<file path="src/rtl/pma_pkg.sv">
// Shared definitions for the receive-side PMA: symbol width, K28.5 comma
// codes and the alignment state machine encoding.
package pma_pkg;

    localparam int PMA_DATA_WIDTH = 10;

    localparam logic [PMA_DATA_WIDTH-1:0] K28_5_RDN = 10'h17C;
    localparam logic [PMA_DATA_WIDTH-1:0] K28_5_RDP = 10'h283;

    typedef enum logic [1:0] {
        HUNT,
        CONFIRM,
        ALIGNED
    } pma_rx_state_t;

endpackage

</file>
<file path="src/rtl/pma_comma_detect.sv">
// K28.5 comma detector for a 10-bit window (either running disparity).
// Ports: w - candidate window, bit 0 = first bit received; match - comma seen.
module pma_comma_detect
    import pma_pkg::*;
(
    input  logic [PMA_DATA_WIDTH-1:0] w,
    output logic                      match
);

    assign match = (w == K28_5_RDN) || (w == K28_5_RDP);

endmodule

</file>
<file path="src/rtl/pma_rx.sv">
// Receive PMA deserializer: slides a 10-bit window over the serial stream,
// locks symbol boundaries to K28.5, confirms alignment and emits symbols.
// Ports: Bit_Rate_10 bit clock, Rst sync active-high reset, RX_In serial bit
// (bit a first), RX_Data_Enable hold-in-reset when low; Data_Out aligned
// symbol, Data_Valid one-cycle strobe, Comma_Det K28.5 qualifier, Aligned.
module pma_rx
    import pma_pkg::*;
#(
    parameter int DATA_WIDTH    = PMA_DATA_WIDTH,
    parameter int CONFIRM_COUNT = 2
) (
    input  logic                  Bit_Rate_10,
    input  logic                  Rst,
    input  logic                  RX_In,
    input  logic                  RX_Data_Enable,
    output logic [DATA_WIDTH-1:0] Data_Out,
    output logic                  Data_Valid,
    output logic                  Comma_Det,
    output logic                  Aligned
);

    localparam logic [3:0] CONF_MAX = 4'(CONFIRM_COUNT);

    pma_rx_state_t         state_q, state_d;
    logic [DATA_WIDTH-1:0] sh_q, sh_d;
    logic [3:0]            cnt_q, cnt_d;
    logic [3:0]            conf_q, conf_d;
    logic [DATA_WIDTH-1:0] data_q, data_d;
    logic                  valid_q, valid_d;
    logic                  comma_q, comma_d;
    logic                  aligned_q, aligned_d;

    logic                  match;
    logic                  boundary;
    logic [3:0]            conf_inc;
    logic                  conf_done;

    // Window as it will look after this bit; all decisions use it so a
    // symbol is emitted on the same edge that samples its last bit.
    assign sh_d     = {RX_In, sh_q[DATA_WIDTH-1:1]};
    assign boundary = (cnt_q == 4'd9);

    // Saturating confirm count; >= keeps CONFIRM_COUNT==1 reachable after
    // a realign from ALIGNED.
    assign conf_inc  = (conf_q < CONF_MAX) ? conf_q + 4'd1 : conf_q;
    assign conf_done = ({1'b0, conf_q} + 5'd1) >= {1'b0, CONF_MAX};

    pma_comma_detect u_comma (
        .w     (sh_d),
        .match (match)
    );

    always_comb begin
        state_d   = state_q;
        cnt_d     = boundary ? 4'd0 : cnt_q + 4'd1;
        conf_d    = conf_q;
        data_d    = data_q;
        valid_d   = 1'b0;
        comma_d   = 1'b0;

        unique case (state_q)
            HUNT: begin
                if (match) begin
                    data_d  = sh_d;
                    valid_d = 1'b1;
                    comma_d = 1'b1;
                    cnt_d   = 4'd0;
                    conf_d  = 4'd1;
                    state_d = (CONF_MAX == 4'd1) ? ALIGNED : CONFIRM;
                end
            end
            CONFIRM, ALIGNED: begin
                if (match && boundary) begin
                    data_d  = sh_d;
                    valid_d = 1'b1;
                    comma_d = 1'b1;
                    conf_d  = conf_inc;
                    if (conf_done) begin
                        state_d = ALIGNED;
                    end
                end else if (match) begin
                    // Comma off-boundary: restart the symbol phase here and
                    // drop whatever partial symbol was being assembled.
                    data_d  = sh_d;
                    valid_d = 1'b1;
                    comma_d = 1'b1;
                    cnt_d   = 4'd0;
                    conf_d  = 4'd1;
                    state_d = CONFIRM;
                end else if (boundary) begin
                    data_d  = sh_d;
                    valid_d = 1'b1;
                end
            end
            default: begin
                state_d = HUNT;
            end
        endcase
    end

    assign aligned_d = (state_d == ALIGNED);

    always_ff @(posedge Bit_Rate_10) begin
        if (Rst || !RX_Data_Enable) begin
            state_q   <= HUNT;
            sh_q      <= '0;
            cnt_q     <= 4'd0;
            conf_q    <= 4'd0;
            data_q    <= '0;
            valid_q   <= 1'b0;
            comma_q   <= 1'b0;
            aligned_q <= 1'b0;
        end else begin
            state_q   <= state_d;
            sh_q      <= sh_d;
            cnt_q     <= cnt_d;
            conf_q    <= conf_d;
            data_q    <= data_d;
            valid_q   <= valid_d;
            comma_q   <= comma_d;
            aligned_q <= aligned_d;
        end
    end

    assign Data_Out   = data_q;
    assign Data_Valid = valid_q;
    assign Comma_Det  = comma_q;
    assign Aligned    = aligned_q;

endmodule

</file>
<file path="config.mk">
export PLATFORM = asap7
export DESIGN_NAME = pma_rx
export DESIGN_NICKNAME = d
export VERILOG_FILES = /design/src/rtl/pma_pkg.sv /design/src/rtl/pma_comma_detect.sv /design/src/rtl/pma_rx.sv
export SDC_FILE = /design/constraint.sdc
export NUM_CORES = 1
export LEC_CHECK = 0
export ABC_CLOCK_PERIOD_IN_PS = 424
export BUFFER_PORTS_ARGS = -buffer_cell BUFx2_ASAP7_75t_R
export CAP_MARGIN = 10
export CORE_MARGIN = 1.2
export CORE_UTILIZATION = 45
export CORNER = WC
export DETAILED_ROUTE_END_ITERATION = 16
export GPL_ROUTABILITY_DRIVEN = 0
export PLACE_DENSITY = 0.68
export SETUP_SLACK_MARGIN = 5.0
export SYNTH_ARGS = -nofsm -noshare
export SYNTH_HDL_FRONTEND = slang
export SYNTH_SLANG_ARGS = --single-unit
</file>
<file path="constraint.sdc">
# times in ps, capacitances in fF
create_clock -name Bit_Rate_10 -period 424 [get_ports Bit_Rate_10]
set_clock_uncertainty 5 [all_clocks]
set_input_delay 21.2 -clock Bit_Rate_10 [delete_from_list [all_inputs] [get_ports Bit_Rate_10]]
set_output_delay 21.2 -clock Bit_Rate_10 [all_outputs]
set_load 1 [all_outputs]
</file>
## Word level (Yosys, flattened, before mapping)

Cells that the tools add are included.

- Reduce and logical (&&, ||, !) cells: 9
- Magnitude comparators: 2
- Multiplexer cells: 24
- $add $sub $neg: 3
- Eq/ne operators: 9

Operators by type and width:

| cell | number |
|---|---|
| 10-bit two-way mux | 4 |
| 4-bit two-way mux | 6 |
| 10-bit one-hot mux with 2 select lines | 1 |
| 4-bit one-hot mux with 2 select lines | 2 |
| 10-bit equality test (second input constant) | 1 |
| 10-bit by 9-bit equality test with 1-bit output (second input constant) | 1 |
| 4-bit by 1-bit adder with 4-bit output (second input constant) | 2 |
| 2-bit two-way mux | 3 |
| 4-bit by 1-bit adder with 5-bit output (second input constant) | 1 |
| 5-bit by 2-bit >= comparator with 1-bit output (second input constant) | 1 |
| 1-bit two-way mux | 5 |
| 2-bit equality test (second input constant) | 2 |
| 4-bit equality test (second input constant) | 1 |
| 4-bit by 2-bit < comparator with 1-bit output (second input constant) | 1 |
| 4-bit inequality test (second input constant) | 1 |
| 1-bit one-hot mux with 2 select lines | 2 |
| 2-bit one-hot mux with 2 select lines | 1 |
| 3-bit inequality test (second input constant) | 1 |
| 3-bit AND reduction | 1 |
| 2-bit by 1-bit equality test with 1-bit output (second input constant) | 1 |
| 2-bit zero test | 1 |
| 1-bit logical OR | 2 |
| 2-bit inequality test (second input constant) | 1 |
| 2-bit AND reduction | 1 |
| other kinds (4) | 4 |

- Output and inout bits: 13
- Word-level logic and storage cells: 55
- Register bits: 33

## Logic depth before layout (Yosys ltp)

- Depth in word-level cells: 6
- Depth in mapped cells: 7
- Gate-level depth less buffers: 5

## Modules after synthesis

A second synthesis with hierarchy kept.

- Cell total of the unflattened synthesis: 183
- Area, all modules: 22.512 µm²

By module, submodules not included:

| module | times used | area an instance (µm²) | cells each |
|---|---|---|---|
| pma_rx | 1 | 21.433 | 169 |
| pma_comma_detect | 1 | 1.079 | 14 |

## Worst setup path before layout

No wires, ideal clock.

- Path kind: register -> register
- Start: reg state_q[1]
- End: reg data_q[0] (netlist: Data_Out[0])
- Required time: 389.0 ps
- Path buffers: 1
- Library setup time: 30.0 ps
- Data arrival time: 374.4 ps
- Period minus slack after synthesis: 409.4 ps
- Stages on the path, launching flop included: 7
- Slack: 14.6 ps
- Cells stage by stage: DFFHQNx1 -> OR2x2 -> BUFx6f -> AND5x1 -> AOI221x1 -> AO21x1 -> AOI21x1

- Word-level cells in the longest chain between the ends: 4
- Elaborated cells on any way between the ends: 9
- Classes of those cells: eq/ne (4); mux (1); reduce/logical (4)

RTL lines:

| what | RTL line | RTL |
|---|---|---|
| start: declaration | pma_rx.sv:24 | `pma_rx_state_t state_q, state_d;` |
| start signal: assignment | pma_rx.sv:114 | `state_q <= state_d;` |
| 2-bit by 1-bit equality test with 1-bit output / 2-bit equality test (equally long branches) | pma_rx.sv:61 | `unique case (state_q)` |
| 2-bit OR reduction | pma_rx.sv:61 |  |
| 4-bit inequality test (no line) / 2-bit nonzero test (equally long branches) | n/a |  |
| 3-bit AND reduction (no line) | n/a |  |
| end signal: assignment | pma_rx.sv:118 | `data_q <= data_d;` |
| end: declaration | pma_rx.sv:28 | `logic [DATA_WIDTH-1:0] data_q, data_d;` |

Several ways; a longest one is shown, not always the timed one.
A chain may end at the register's enable or synchronous reset.

## Worst setup path after layout

- Start: reg sh_q[6]
- End: reg state_q[1]

- Word-level cells in the longest chain between the ends: 5
- Elaborated cells on any way between the ends: 7
- Classes of those cells: eq/ne (2); mux (3); reduce/logical (2)

RTL lines:

| what | RTL line | RTL |
|---|---|---|
| start: declaration | pma_rx.sv:25 | `logic [DATA_WIDTH-1:0] sh_q, sh_d;` |
| start signal: assignment | pma_rx.sv:106 | `sh_q <= '0;` |
| start signal: assignment | pma_rx.sv:115 | `sh_q <= sh_d;` |
| 10-bit by 9-bit equality test with 1-bit output / 10-bit equality test (equally long branches) | pma_comma_detect.sv:10 | `assign match = (w == K28_5_RDN) \|\| (w == K28_5_RDP);` |
| 1-bit logical OR (*) | pma_comma_detect.sv:10 |  |
| 2-bit two-way mux / 1-bit logical AND (equally long branches) | pma_rx.sv:63, pma_rx.sv:81, pma_rx.sv:73 |  |
| 2-bit two-way mux | pma_rx.sv:73 | `if (match && boundary) begin` |
| 2-bit one-hot mux with 2 select lines (*) | pma_rx.sv:61 |  |

Every way passes the cells marked *; elsewhere a longest branch is shown, timed or not.

==> flow_summary.json <==
{
  "wire_per_inst_um": 1.39,
  "ys_seq_elements": 31,
  "syn-cell-area_um2": 19.1,
  "die_x_um": 8.91,
  "clock.fmax_mhz": 2490,
  "report.final.setup_viol": 0,
  "drc": 0,
  "htreeDepth": 2,
  "first_pass_iters": 3,
  "ant_nets": 0,
  "finalSetupTns_ps": 0,
  "grt_pass1_vias": 1256,
  "syn_avg_cell_area_um2": 0.136,
  "route.m3.wl_um": 149,
  "grt.overflow.total": 0,
  "insertion_delay_ps": 75,
  "crit_required_ps": 473,
  "hold_class": "input pin to flip-flop",
  "postPlaceCellArea_um2": 21.4,
  "finalHoldViolCount": 0,
  "grt_pass1_wl_um": 521,
  "final_layout_size_suffix_gt1_share_pct": 36.8,
  "wl_m2_um": 122,
  "synthesis.nets": 144,
  "drt_iter0_drc": 14,
  "arrival_ps": 450,
  "path_class": "flip-flop to flip-flop",
  "viasPerCell": 5.90,
  "clockRootBuffer": "BUFx2",
  "syn_to_final_growth_pct": 22.2,
  "yosysSeqAreaShare_pct": 47.4,
  "dp_slack_ps": 21.5,
  "path_clk_slew_ps": 46,
  "fin_util_pct": 58.4,
  "routed-wl-m4_um": 20,
  "die_h_um": 8.91,
  "slew_headroom_pct": 62.7,
  "fill_cells": 201,
  "worst_pin_slew_ps": 120,
  "route.top_layer_used": "M5",
  "ios": 17,
  "num_vias": 1297,
  "startpoint_type": "flip-flop",
  "fin_ws_ps": 22.3,
  "p_per_area_nw_per_um2": 5600,
  "ys_types": 29,
  "grt_max_degree": 19,
  "rows": 23,
  "clock_path_buffers": 2,
  "p_leak_nw": 303,
  "stdcell_area_um2": 23.3,
  "outcome": "completed",
  "core_um2": 39.9,
  "path_max_fanout": 8,
  "fin_crit_sh_pct": 94.7,
  "drv_cap": 0,
  "nets": 177,
  "syn-instance-count": 140,
  "initial_core_util_pct": 47.8,
  "layout.cells.non_filler": 220,
  "min_period_ps": 402,
  "whs_ps": 10.3,
  "cts_tree": "done",
  "diodes": 0,
  "dp.cells": 201,
  "ir_drop_v": 0.00183,
  "hpwlAfterDp_um": 230,
  "drv_slew": 0,
  "cts-buffers-inserted": 5,
  "cts.sinks": 31,
  "numPortBuffers": 16,
  "final_common_cell": "BUFx2",
  "wl_um": 306,
  "cp-end-kind": "flip-flop",
  "layout.cells.most_common_list": "BUFx2 (33), DFFHQNx1 (31), INVx1 (25)",
  "yosysWarnings": 1,
  "grt_usage_pct": 5.19,
  "die-area_um2": 79.4,
  "rsz0062_at_grt": "false",
  "power.total_uw": 130
}
==> critical path, cell delays in order (launching register included) <==
cell      delay (ps)
DFFHQNx1         100
OR4x1             70
NOR3x1            28
AO22x1            48
BUFx3             44
AND4x2            55
OA21x2            31
==> where the power goes <==
part	total, mW	switching (mW)	internal, mW
Sequential	0.0685	0.000430	0.0680
Combinational	0.00440	0.00232	0.00187
Clock	0.0576	0.0230	0.0345
==> final timing paths <==
kind	slack (ps)	depth (start not counted)	endpoint	startpoint
min	10	4	sh_q[1]	Rst
max reg2reg	22	6	state_q[1]	sh_q[6]
min reg2reg	74	1	conf_q[1]	conf_q[1]
max	22	6	state_q[1]	sh_q[6]
==> Yosys cell counts <==
master	count	share of area [%]
AOI21x1	3	1.8
NAND3x1	2	1.7
AND3x1	19	8.7
BUFx3	2	0.92
OR4x1	2	1.1
NOR2x1	8	3.7
AND5x2	1	1.5
OR2x2	1	0.46
NAND2x1	3	1.4
AND4x2	1	0.61
BUFx6f	1	0.76
AO21x2	9	4.8
AO31x2	1	1.2
AO21x1	4	1.8
AO22x1	1	0.69
XNOR2x2	1	0.84
XOR2x2	2	1.7
OR3x1	1	0.46
DFFHQNx1	31	47
OA21x2	1	0.54
AND4x1	7	3.7
BUFx2	3	1.1
AOI221x1	1	1.1
INVx1	25	5.7
AND2x2	3	1.4
NOR3x1	1	0.84
AOI211x1	1	0.92
OA211x2	3	1.8
AND5x1	2	1.2
==> timing repair <==
action	CTS	global route
hold endpoints to repair	4	2
hold buffers	7	1
setup buffers	0	3
resized for setup	0	1
endpoints found under the setup margin	0	9
==> area by class of cell <==
class / instances / area (um^2) / share of cell area, %
Clock buffer: 8 / 1.04 / 4.44
Inverter: 25 / 1.09 / 4.69
Multi-Input combinational cell: 78 / 8.41 / 36.1
Sequential cell: 31 / 9.04 / 38.8
Tap cell: 46 / 1.34 / 5.75
Timing Repair Buffer: 32 / 2.39 / 10.3
==> kinds of logic after synthesis <==
logic type / Yosys count / share of synthesized area [%]
buffers and inverters: 31 / 8.56
AOI/OAI and AO/OA: 24 / 14.8
and+or+nand+nor: 51 / 26.8
DFF: 31 / 47.4
xor gates and xnor gates: 3 / 2.52
==> state kept, by name, indices dropped and copies added (netlist names) <==
name	cells
Data_Out	10
sh_q	9
cnt_q	4
conf_q	4
state_q	2
Comma_Det	1
Data_Valid	1
==> layer usage <==
| layer | global-route usage, % | up-vias |
|---|---|---|
| M7 | 0 | - |
| M6 | 0 | 0 |
| M5 | 2.50 | 0 |
| M4 | 2.50 | 16 |
| M3 | 10.2 | 50 |
| M2 | 10.3 | 693 |
| M1 | - | 538 |
(Power assumes the default switching activity.)
